`src/rtl/pakout_rr_if.sv`:
```
// ---------------------------------------------------------------------------
// pakout_rr_if
//   Handshake bundle for the multi-channel packet-out block.
//   Receive side : NCH four-phase message channels (rcv_req/rcv_msg/rcv_ack).
//   Send side    : one four-phase packet channel (snd_req/snd_ack/snd_pakio),
//                  qualified by snd_last (final packet of a message) and
//                  snd_src (channel the current message came from).
//   snd_par (even parity of snd_pakio) exists only when NS_PAKOUT_PARITY_EN
//   is defined.
//   Modports:
//     master : the packet-out block (consumes messages, produces packets)
//     slave  : its environment (produces messages, consumes packets)
// ---------------------------------------------------------------------------
interface pakout_rr_if #(
  parameter int NCH  = 2,
  parameter int MSZ  = 18,
  parameter int PSZ  = 8,
  parameter int SRCW = 1
);
  logic [NCH-1:0]     rcv_req;
  logic [NCH*MSZ-1:0] rcv_msg;
  logic [NCH-1:0]     rcv_ack;
  logic               snd_req;
  logic               snd_ack;
  logic [PSZ-1:0]     snd_pakio;
  logic               snd_last;
  logic [SRCW-1:0]    snd_src;
`ifdef NS_PAKOUT_PARITY_EN
  logic               snd_par;
`endif

  modport master (
    input  rcv_req,
    input  rcv_msg,
    input  snd_ack,
    output rcv_ack,
    output snd_req,
    output snd_pakio,
    output snd_last,
`ifdef NS_PAKOUT_PARITY_EN
    output snd_par,
`endif
    output snd_src
  );

  modport slave (
    output rcv_req,
    output rcv_msg,
    output snd_ack,
    input  rcv_ack,
    input  snd_req,
    input  snd_pakio,
    input  snd_last,
`ifdef NS_PAKOUT_PARITY_EN
    input  snd_par,
`endif
    input  snd_src
  );
endinterface

```
`src/rtl/pakout_rr.sv`:
```
// ---------------------------------------------------------------------------
// pakout_rr
//   Multi-channel packet-out block. Whole messages {addr,data,redun} arrive on
//   NCH independent four-phase channels and are buffered in one FIFO per
//   channel. A round-robin arbiter drains the FIFOs into a single PSZ-wide
//   four-phase packet stream, NPK = ceil(MSZ/PSZ) packets per message, most
//   significant packet first (message zero-extended at the MSB side).
//
//   Ports:
//     i_clk    : sole clock, rising edge
//     reset_n  : asynchronous active-low reset
//     ready    : block initialised (first clock edge after reset release)
//     busy     : serializer active or any FIFO holds a message
//     bus      : pakout_rr_if.master (rcv_* message channels, snd_* packets)
//
//   Configuration macro:
//     NS_PAKOUT_PARITY_EN : adds bus.snd_par = even parity of bus.snd_pakio.
// ---------------------------------------------------------------------------
module pakout_rr #(
  parameter int NCH        = 2,
  parameter int PSZ        = 8,
  parameter int ASZ        = 6,
  parameter int DSZ        = 8,
  parameter int RSZ        = 4,
  parameter int DEPTH_LOG2 = 2
) (
  input  logic         i_clk,
  input  logic         reset_n,
  output logic         ready,
  output logic         busy,
  pakout_rr_if.master  bus
);

  localparam int MSZ   = ASZ + DSZ + RSZ;
  localparam int NPK   = (MSZ + PSZ - 1) / PSZ;
  localparam int SHW   = NPK * PSZ;
  localparam int DEPTH = 1 << DEPTH_LOG2;
  localparam int SRCW  = (NCH > 1) ? $clog2(NCH) : 1;
  localparam int CW    = (NPK > 1) ? $clog2(NPK) : 1;

  typedef enum logic [1:0] {
    S_IDLE,
    S_SEND,
    S_RELEASE
  } state_t;

  state_t             state;
  logic [SHW-1:0]     shreg;
  logic [CW-1:0]      pk_cnt;
  logic               snd_req_r;
  logic               snd_last_r;
  logic [SRCW-1:0]    snd_src_r;
  logic [SRCW-1:0]    rr_ptr;

  logic [NCH-1:0]     push;
  logic [NCH-1:0]     pop;
  logic [NCH-1:0]     nempty;
  logic [NCH-1:0]     full;
  logic [NCH*MSZ-1:0] head_flat;

  logic               grant_vld;
  logic [SRCW-1:0]    grant;

  // Channel index 'off' positions after 'base', wrapping at NCH.
  function automatic logic [SRCW-1:0] rr_idx(input logic [SRCW-1:0] base,
                                             input int off);
    int s;
    s = (int'(base) + off) % NCH;
    return SRCW'(s);
  endfunction

  // -------------------------------------------------------------------------
  // Per-channel input handshake and FIFO
  // -------------------------------------------------------------------------
  for (genvar g = 0; g < NCH; g++) begin : g_ch
    logic [MSZ-1:0]        mem [DEPTH];
    logic [DEPTH_LOG2-1:0] wp;
    logic [DEPTH_LOG2-1:0] rp;
    logic [DEPTH_LOG2:0]   cnt;
    logic                  ack;

    assign nempty[g] = (cnt != '0);
    assign full[g]   = (cnt == (DEPTH_LOG2+1)'(DEPTH));
    // A full FIFO still accepts a push when the arbiter pops it in the same
    // cycle; otherwise the ack is withheld and the sender stalls.
    assign push[g]   = ready & bus.rcv_req[g] & ~ack & (~full[g] | pop[g]);
    assign head_flat[g*MSZ +: MSZ] = mem[rp];
    assign bus.rcv_ack[g] = ack;

    always_ff @(posedge i_clk or negedge reset_n) begin
      if (!reset_n) begin
        wp  <= '0;
        rp  <= '0;
        cnt <= '0;
        ack <= 1'b0;
      end else begin
        if (push[g]) wp <= wp + 1'b1;
        if (pop[g])  rp <= rp + 1'b1;
        if (push[g] && !pop[g])      cnt <= cnt + 1'b1;
        else if (!push[g] && pop[g]) cnt <= cnt - 1'b1;
        if (push[g])                     ack <= 1'b1;
        else if (!bus.rcv_req[g] && ack) ack <= 1'b0;
      end
    end

    // Storage needs no reset: the occupancy count defines what is valid.
    always_ff @(posedge i_clk) begin
      if (push[g]) mem[wp] <= bus.rcv_msg[g*MSZ +: MSZ];
    end
  end

  // -------------------------------------------------------------------------
  // Round-robin arbiter: scan starting just after the last granted channel
  // -------------------------------------------------------------------------
  always_comb begin
    grant_vld = 1'b0;
    grant     = rr_ptr;
    for (int k = 1; k <= NCH; k++) begin
      if (!grant_vld && nempty[rr_idx(rr_ptr, k)]) begin
        grant_vld = 1'b1;
        grant     = rr_idx(rr_ptr, k);
      end
    end
  end

  always_comb begin
    pop = '0;
    if (ready && state == S_IDLE && grant_vld) pop[grant] = 1'b1;
  end

  // -------------------------------------------------------------------------
  // Serializer FSM: one four-phase handshake per packet
  // -------------------------------------------------------------------------
  always_ff @(posedge i_clk or negedge reset_n) begin
    if (!reset_n) begin
      ready      <= 1'b0;
      state      <= S_IDLE;
      shreg      <= '0;
      pk_cnt     <= '0;
      snd_req_r  <= 1'b0;
      snd_last_r <= 1'b0;
      snd_src_r  <= '0;
      rr_ptr     <= SRCW'(NCH - 1);
    end else begin
      ready <= 1'b1;
      case (state)
        S_IDLE: begin
          if (ready && grant_vld) begin
            shreg      <= SHW'(head_flat[int'(grant)*MSZ +: MSZ]);
            pk_cnt     <= '0;
            snd_src_r  <= grant;
            rr_ptr     <= grant;
            snd_req_r  <= 1'b1;
            snd_last_r <= (NPK == 1);
            state      <= S_SEND;
          end
        end
        S_SEND: begin
          if (bus.snd_ack) begin
            snd_req_r <= 1'b0;
            state     <= S_RELEASE;
          end
        end
        S_RELEASE: begin
          // Payload, last and source stay put until the consumer drops ack.
          if (!bus.snd_ack) begin
            if (snd_last_r) begin
              snd_last_r <= 1'b0;
              state      <= S_IDLE;
            end else begin
              shreg      <= shreg << PSZ;
              pk_cnt     <= pk_cnt + 1'b1;
              snd_last_r <= (pk_cnt == CW'(NPK - 2));
              snd_req_r  <= 1'b1;
              state      <= S_SEND;
            end
          end
        end
        default: state <= S_IDLE;
      endcase
    end
  end

  assign bus.snd_req   = snd_req_r;
  assign bus.snd_pakio = shreg[SHW-1 -: PSZ];
  assign bus.snd_last  = snd_last_r;
  assign bus.snd_src   = snd_src_r;
`ifdef NS_PAKOUT_PARITY_EN
  assign bus.snd_par   = ^shreg[SHW-1 -: PSZ];
`endif

  assign busy = (state != S_IDLE) | (|nempty);

endmodule

```
`src/flat_wrapper.sv`:
```
// flat-port wrapper written by rule: the top's interface ports become plain ports
module pakout_rr_flat 
#(
  parameter int NCH        = 2,
  parameter int PSZ        = 8,
  parameter int ASZ        = 6,
  parameter int DSZ        = 8,
  parameter int RSZ        = 4,
  parameter int DEPTH_LOG2 = 2
)
  (i_clk, reset_n, ready, busy, bus_rcv_req, bus_rcv_msg, bus_snd_ack, bus_rcv_ack, bus_snd_req, bus_snd_pakio, bus_snd_last, bus_snd_src);
  pakout_rr_if #(.NCH(NCH), .MSZ((18)), .PSZ(PSZ), .SRCW((1))) bus_i ();
  input  logic i_clk;
  input  logic reset_n;
  output logic ready;
  output logic busy;
  input wire logic [$bits(bus_i.rcv_req)-1:0] bus_rcv_req;
  input wire logic [$bits(bus_i.rcv_msg)-1:0] bus_rcv_msg;
  input wire logic [$bits(bus_i.snd_ack)-1:0] bus_snd_ack;
  output wire logic [$bits(bus_i.rcv_ack)-1:0] bus_rcv_ack;
  output wire logic [$bits(bus_i.snd_req)-1:0] bus_snd_req;
  output wire logic [$bits(bus_i.snd_pakio)-1:0] bus_snd_pakio;
  output wire logic [$bits(bus_i.snd_last)-1:0] bus_snd_last;
  output wire logic [$bits(bus_i.snd_src)-1:0] bus_snd_src;
  assign bus_i.rcv_req = bus_rcv_req;
  assign bus_i.rcv_msg = bus_rcv_msg;
  assign bus_i.snd_ack = bus_snd_ack;
  assign bus_rcv_ack = bus_i.rcv_ack;
  assign bus_snd_req = bus_i.snd_req;
  assign bus_snd_pakio = bus_i.snd_pakio;
  assign bus_snd_last = bus_i.snd_last;
  assign bus_snd_src = bus_i.snd_src;
  pakout_rr #(.NCH(NCH), .PSZ(PSZ), .ASZ(ASZ), .DSZ(DSZ), .RSZ(RSZ), .DEPTH_LOG2(DEPTH_LOG2)) u_core (.i_clk(i_clk), .reset_n(reset_n), .ready(ready), .busy(busy), .bus(bus_i));
endmodule
```
`config.mk`:
```
export PLATFORM = ihp-sg13g2
export DESIGN_NAME = pakout_rr_flat
export DESIGN_NICKNAME = d
export VERILOG_FILES = /design/src/rtl/pakout_rr_if.sv /design/src/rtl/pakout_rr.sv /design/src/flat_wrapper.sv
export SDC_FILE = /design/constraint.sdc
export NUM_CORES = 1
export LEC_CHECK = 0
export BUFFER_PORTS_ARGS = -buffer_cell sg13g2_buf_4
export CAP_MARGIN = 20
export CELL_PAD_IN_SITES_DETAIL_PLACEMENT = 0
export CELL_PAD_IN_SITES_GLOBAL_PLACEMENT = 1
export CORE_UTILIZATION = 30
export CTS_CLUSTER_DIAMETER = 50
export DETAILED_ROUTE_END_ITERATION = 10
export GPL_ROUTABILITY_DRIVEN = 0
export GPL_TIMING_DRIVEN = 0
export PLACE_DENSITY_LB_ADDON = 0.1
export SYNTH_ARGS = -nofsm -noshare
export SYNTH_HDL_FRONTEND = slang
export SYNTH_SLANG_ARGS = --single-unit
```
`constraint.sdc`:
```
create_clock -name i_clk -period 4.2 [get_ports i_clk]
set_clock_uncertainty 0.05 [all_clocks]
set_input_delay 0.42 -clock i_clk [delete_from_list [all_inputs] [get_ports i_clk]]
set_output_delay 0.42 -clock i_clk [all_outputs]
set_load 0.01 [all_outputs]
```
Word level (Yosys, flattened, before mapping)
Memories as Yosys holds them, arrays and structs flattened.
Cells that the tools add are included.

storage, ports and cells
  output and inout port bits = 15
  bits in writable memories = 144
  flip-flop bits (word level) = 49
  input bits = 41
  memories kept = 2

memories
  memory              depth  bits a word  read ports  clocked after memory_dff  write ports  line             RTL
  u_core.g_ch[0].mem  4      18           1           0                         1            pakout_rr.sv:76  logic [MSZ-1:0] mem [DEPTH];
  u_core.g_ch[1].mem  4      18           1           0                         1            pakout_rr.sv:76

cells by class
  multiply operators = 1
  reductions and logical operators = 34
  bitwise operators = 13
  $lt $le $gt $ge = 4
  shift-type cells = 1
  eq/ne operators = 9
  mux-type cells = 45
  $add $sub $neg = 11

operators by type and width
  kind                                                  count
  2-to-1 mux 24 bit                                     3
  one-hot mux 24 bit (2 select lines)                   1
  indexed part select 36 x 32 -> 18 bit                 1
  2-to-1 mux 1 bit                                      25
  2-to-1 mux 2 bit                                      7
  2-to-1 mux 3 bit                                      4
  nonzero test 2 bit                                    6
  logical AND 1 bit                                     11
  adder 2 x 1 -> 2 bit (second input constant)          5
  nonzero test 3 bit                                    3
  inequality test 2 bit (second input constant)         4
  zero test 1 bit                                       7
  adder 3 x 1 -> 3 bit (second input constant)          2
  AND 1 bit                                             6
  equality test 3 bit (second input constant)           2
  < comparator 1 x 2 -> 1 bit (second input constant)   3
  one-hot mux 2 bit (3 select lines)                    1
  AND reduction 3 bit                                   2
  subtractor 3 x 1 -> 3 bit (second input constant)     2
  multiplier 1 x 4 -> 5 bit (second input constant)     1
  AND reduction 5 bit                                   1
  equality test 2 x 1 -> 1 bit (second input constant)  2
  inverter 1 bit                                        4
  one-hot mux 2 bit (2 select lines)                    1
  11 further kinds                                      14

Longest topological paths before layout
  word-level depth = 18
  depth in mapped cells = 9
  gate-level depth less buffers = 5

Least setup slack after synthesis
OpenSTA, ideal clock, no wires.

  path kind = in2reg
  from = input port bus_rcv_req[0]
  to = memory u_core.g_ch[0].mem[1][10]
  setup slack = 2.677 ns
  path buffers = 4
  cell stages on the path = 9
  setup time = 0.122 ns
  arrival = 1.352 ns
  path through = nor2b_1 and2_1 buf_2 a22oi_1 buf_4 nor3_1 buf_4 buf_8 mux2_1

between the ends
  longest elaborated chain between the ends = 5

ends and longest elaborated chain
  what                                    line                RTL
  from (decl)                             flat_wrapper.sv:17  input wire logic [$bits(bus_i.rcv_req)-1:0] bus_rcv_req;
  AND 1 bit (3 in a row)                  pakout_rr.sv:86     assign push[g] = ready & bus.rcv_req[g] & ~ack & (~full[g] | pop[g]);
  2-to-1 mux 1 bit                        pakout_rr.sv:108    if (push[g]) mem[wp] <= bus.rcv_msg[g*MSZ +: MSZ];
  2-to-1 mux 1 bit (implied by the code)  pakout_rr.sv:108
  to (decl)                               pakout_rr.sv:76

Every way passes these cells.

Worst setup path after layout
  from = register u_core.state[1]
  to = memory u_core.g_ch[1].mem[1][13]

between the ends
  longest elaborated chain between the ends = 8

ends and longest elaborated chain
  what                                    line              RTL
  from (decl)                             pakout_rr.sv:47   state_t state;
  from (signal assigned)                  pakout_rr.sv:137  state <= S_IDLE;
  from (signal assigned)                  pakout_rr.sv:155  state <= S_SEND;
  from (signal assigned)                  pakout_rr.sv:161  state <= S_RELEASE;
  zero test 2 bit                         pakout_rr.sv:128  if (ready && state == S_IDLE && grant_vld) pop[grant] = 1'b1;
  logical AND 1 bit (2 in a row)          pakout_rr.sv:128
  2-to-1 mux 2 bit                        pakout_rr.sv:128
  bitwise OR 1 bit                        pakout_rr.sv:86
  AND 1 bit                               pakout_rr.sv:86
  2-to-1 mux 1 bit                        pakout_rr.sv:108
  2-to-1 mux 1 bit (implied by the code)  pakout_rr.sv:108
  to (decl)                               pakout_rr.sv:76

Every way passes these cells.

==> flow_metrics.env <==
export IMPL_p_switching_mw=1.79
export IMPL_relSlewSlack_pct=79.4
export IMPL_grtUsageTotal_pct=5.92
export IMPL_taps=0
export IMPL_vias_per_cell=5.81
export IMPL_worstReg2RegEnd="u_core.g_ch[1].mem[1][13]"
export IMPL_synth_distinct_cells=35
export IMPL_antenna_found_initial=0
export IMPL_cp_data_arrival_time_ns=2.43
export IMPL_insertion_delay_ns=0.37
export IMPL_wl_mm=31.8
export IMPL_cts_tree="done"
export IMPL_syn_to_final_growth_pct=22.6
export IMPL_p_leak_nw=2250
export IMPL_firstDrtPassIters=4
export IMPL_grt_overflow=0
export IMPL_outcome="finished with violations"
export IMPL_rsz0062_at_grt="no"
export IMPL_synth_seq_cells=193
export IMPL_wl_per_cell_um=34.7
export IMPL_grt_max_degree=17
export IMPL_power_internal_mw=6.15
export IMPL_power_frac_comb_pct=28.2
export IMPL_core_um2=53600
export IMPL_tns_ns=0
export IMPL_cts_root_buf="buf_8"
export IMPL_post_cts_setup_buffers=0
export IMPL_diodes=0
export IMPL_worstMarginPinSlew_ns=0.516
export IMPL_required_ns=4.40
export IMPL_max_freq_ghz=0.449
export IMPL_finalSetupViolCount=0
export IMPL_hold_path_depth=3
export IMPL_worstHoldStart="bus_rcv_req[0]"
export IMPL_cp_end_kind="flip-flop"
export IMPL_start_util_pct=30.3
export IMPL_cts_hold_buffers=0
export IMPL_grt_pass1_vias=6106
export IMPL_antenna_left=0
export IMPL_die_w_um=268
export IMPL_layout_drive_gt1_share_pct=15.3
export IMPL_io_pins=56
export IMPL_startpoint_type="flip-flop"
export IMPL_h_tree_depth=5
export IMPL_yosys_warnings=1
export IMPL_finalMaxSlewViolations=0
export IMPL_hpwlAfterDp_mm=24.3
export IMPL_place_inst=868
export IMPL_swShare_pct=22.5
export IMPL_hp_class="in2reg"
export IMPL_cts_sinks=193
export IMPL_finalHoldViolCount=0
export IMPL_hold_end="u_core.g_ch[0].ack"
export IMPL_rrSetupSlack_ns=1.97
export IMPL_drt_iter0_drc=163
export IMPL_rr_startpoint="u_core.state[1]"
export IMPL_seq_power_share_pct=50.4
export IMPL_fin_crit_ns=2.23
export IMPL_drc=0
export IMPL_place_ws_ns=1.75
export IMPL_die_area_um2=71700
export IMPL_power_density_nw_per_um2=399
export IMPL_maxCapViolCount=0
export IMPL_yosysSeqAreaShare_pct=58.2
export IMPL_fin_crit_sh_pct=53.0
export IMPL_setup_slack_ns=1.97
export IMPL_criticalPathCategory="reg2reg"
export IMPL_syn_inst=626
export IMPL_violations="max-fanout violations"
export IMPL_drv_fanout=1
export IMPL_syn_area_um2=16200
export IMPL_most_common_layout_cells="193 x dfrbpq_1, 169 x mux2_1, 145 x tiehi"
export IMPL_pwr_share_clk_pct=21.4
export IMPL_grt_first_pass_wirelength_mm=47.3
export IMPL_final_common_cell="dfrbpq_1"
export IMPL_numCtsBuffers=49
export IMPL_clk_path_buf_depth=3
export IMPL_die_h_um=268
export IMPL_cts_resized=0
export IMPL_layout_nets=960
export IMPL_num_vias=5330
export IMPL_portBuffers=55
export IMPL_num_rows=61
export IMPL_final_cells=918
export IMPL_max_vdd_ir_drop_v=0.00497
export IMPL_syn_area_per_cell_um2=25.9
export IMPL_power_mw=7.94
export IMPL_crit_fanout=8
export IMPL_reg2reg_depth=12
export IMPL_clkTransAtPathRegs_ns=0.03
[critical path, cell delays in order (launching register included)]
cell	delay, ns
dfrbpq_1	0.17
buf_4	0.07
buf_1	0.13
or2_1	0.17
nor3_2	0.12
a21o_2	0.14
buf_8	0.08
and3_1	0.14
buf_8	0.09
buf_1	0.29
buf_16	0.16
buf_1	0.26
mux2_1	0.23
[Yosys cell counts (all sizes together)]
library cell | number | area share, %
dfrbpq | 193 | 58
mux2 | 169 | 19
buf | 54 | 4.5
mux4 | 36 | 8.4
nand2 | 32 | 1.5
o21ai | 27 | 1.5
inv | 16 | 0.54
nand2b | 16 | 0.89
a21oi | 12 | 0.67
a22oi | 10 | 0.67
nor3 | 10 | 0.65
xnor2 | 9 | 0.80
nand3 | 6 | 0.34
a21o | 5 | 0.40
and2 | 5 | 0.28
nor2 | 5 | 0.25
and3 | 4 | 0.31
nand3b | 3 | 0.23
nor2b | 3 | 0.17
or2 | 3 | 0.18
xor2 | 3 | 0.27
a221oi | 1 | 0.089
nand4 | 1 | 0.067
or3 | 1 | 0.078
or4 | 1 | 0.089
tiehi | 1 | 0.045
[routing by layer]
layer   global-route usage, %  vias up  wire (µm)  part of all wire, %
Metal3                   10.1       22      14800                   46
Metal2                   13.9     2428      16900                   53
Metal4                 0.0540        0        189                 0.59
Metal1                      -     2880          -                    -
Metal5                      0        -          0                    0
[cell type report]
class	count	area, µm²
Fill cell	3254	33700
Sequential cell	193	9450
Multi-Input combinational cell	362	5960
Clock buffer	49	1500
Timing Repair Buffer	98	1110
Tie cell	145	1050
Buffer	54	729
Inverter	16	87.1
Clock inverter	1	5.44
[how the worst max path moves through the flow]
stage / from / end / slack [ns] / depth (start not counted)
floorplan: bus_rcv_req[0] / u_core.g_ch[0].mem[1][10] / 2.68 / 9
CTS: u_core.state[1] / u_core.g_ch[1].mem[1][13] / 1.93 / 12
global route: u_core.ready / u_core.g_ch[1].mem[1][13] / 1.79 / 10
global placement: bus_rcv_req[0] / u_core.g_ch[0].mem[2][14] / 2.40 / 10
detailed placement: bus_rcv_req[0] / u_core.g_ch[0].mem[2][10] / 1.75 / 12
finish: u_core.state[1] / u_core.g_ch[1].mem[1][13] / 1.97 / 12
[logic make-up after synthesis]
| kind of cell | count (synthesis) | share of synthesized area (%) |
|---|---|---|
| AO/OA/AOI/OAI | 55 | 3.34 |
| XOR/XNOR | 12 | 1.07 |
| buffers and inverters | 70 | 5.03 |
| flip-flops | 193 | 58.2 |
| multiplexers | 205 | 27.3 |
| other | 1 | 0.0447 |
| AND/OR/NAND/NOR | 90 | 4.98 |
[power by group through the flow]
stage | sequential, mW | combinational [mW] | clock [mW]
after floorplan | 3.91 | 1.68 | 0
after global placement | 3.98 | 2.20 | 0
after detailed placement | 4.03 | 2.28 | 0
after CTS | 4.01 | 2.30 | 1.73
after global routing | 4.07 | 2.45 | 1.81
final | 4.00 | 2.24 | 1.70
[registers in the layout, indices dropped and copies added, names as in the netlist, 2 cells and up]
register and flops:
u_core.g_ch.rp 4, u_core.pk_cnt 2, u_core.g_ch.wp 4, u_core.g_ch.mem 144, u_core.state 2, u_core.shreg 24
u_core.g_ch.ack 2, u_core.g_ch.cnt 6
[through the flow]
step / hold WS, ns / cell area, µm² / utilization, %
after global routing: 0.137 / 19900 / 37.2
after CTS: 0.140 / 19900 / 37.2
after floorplan: 0.210 / 17300 / -
after detailed placement: 0.226 / 18400 / 34.3
after global placement: 0.220 / 18100 / 33.8
final: 0.165 / 19900 / 37.2
Note: power is estimated with default switching activity, not from simulation.
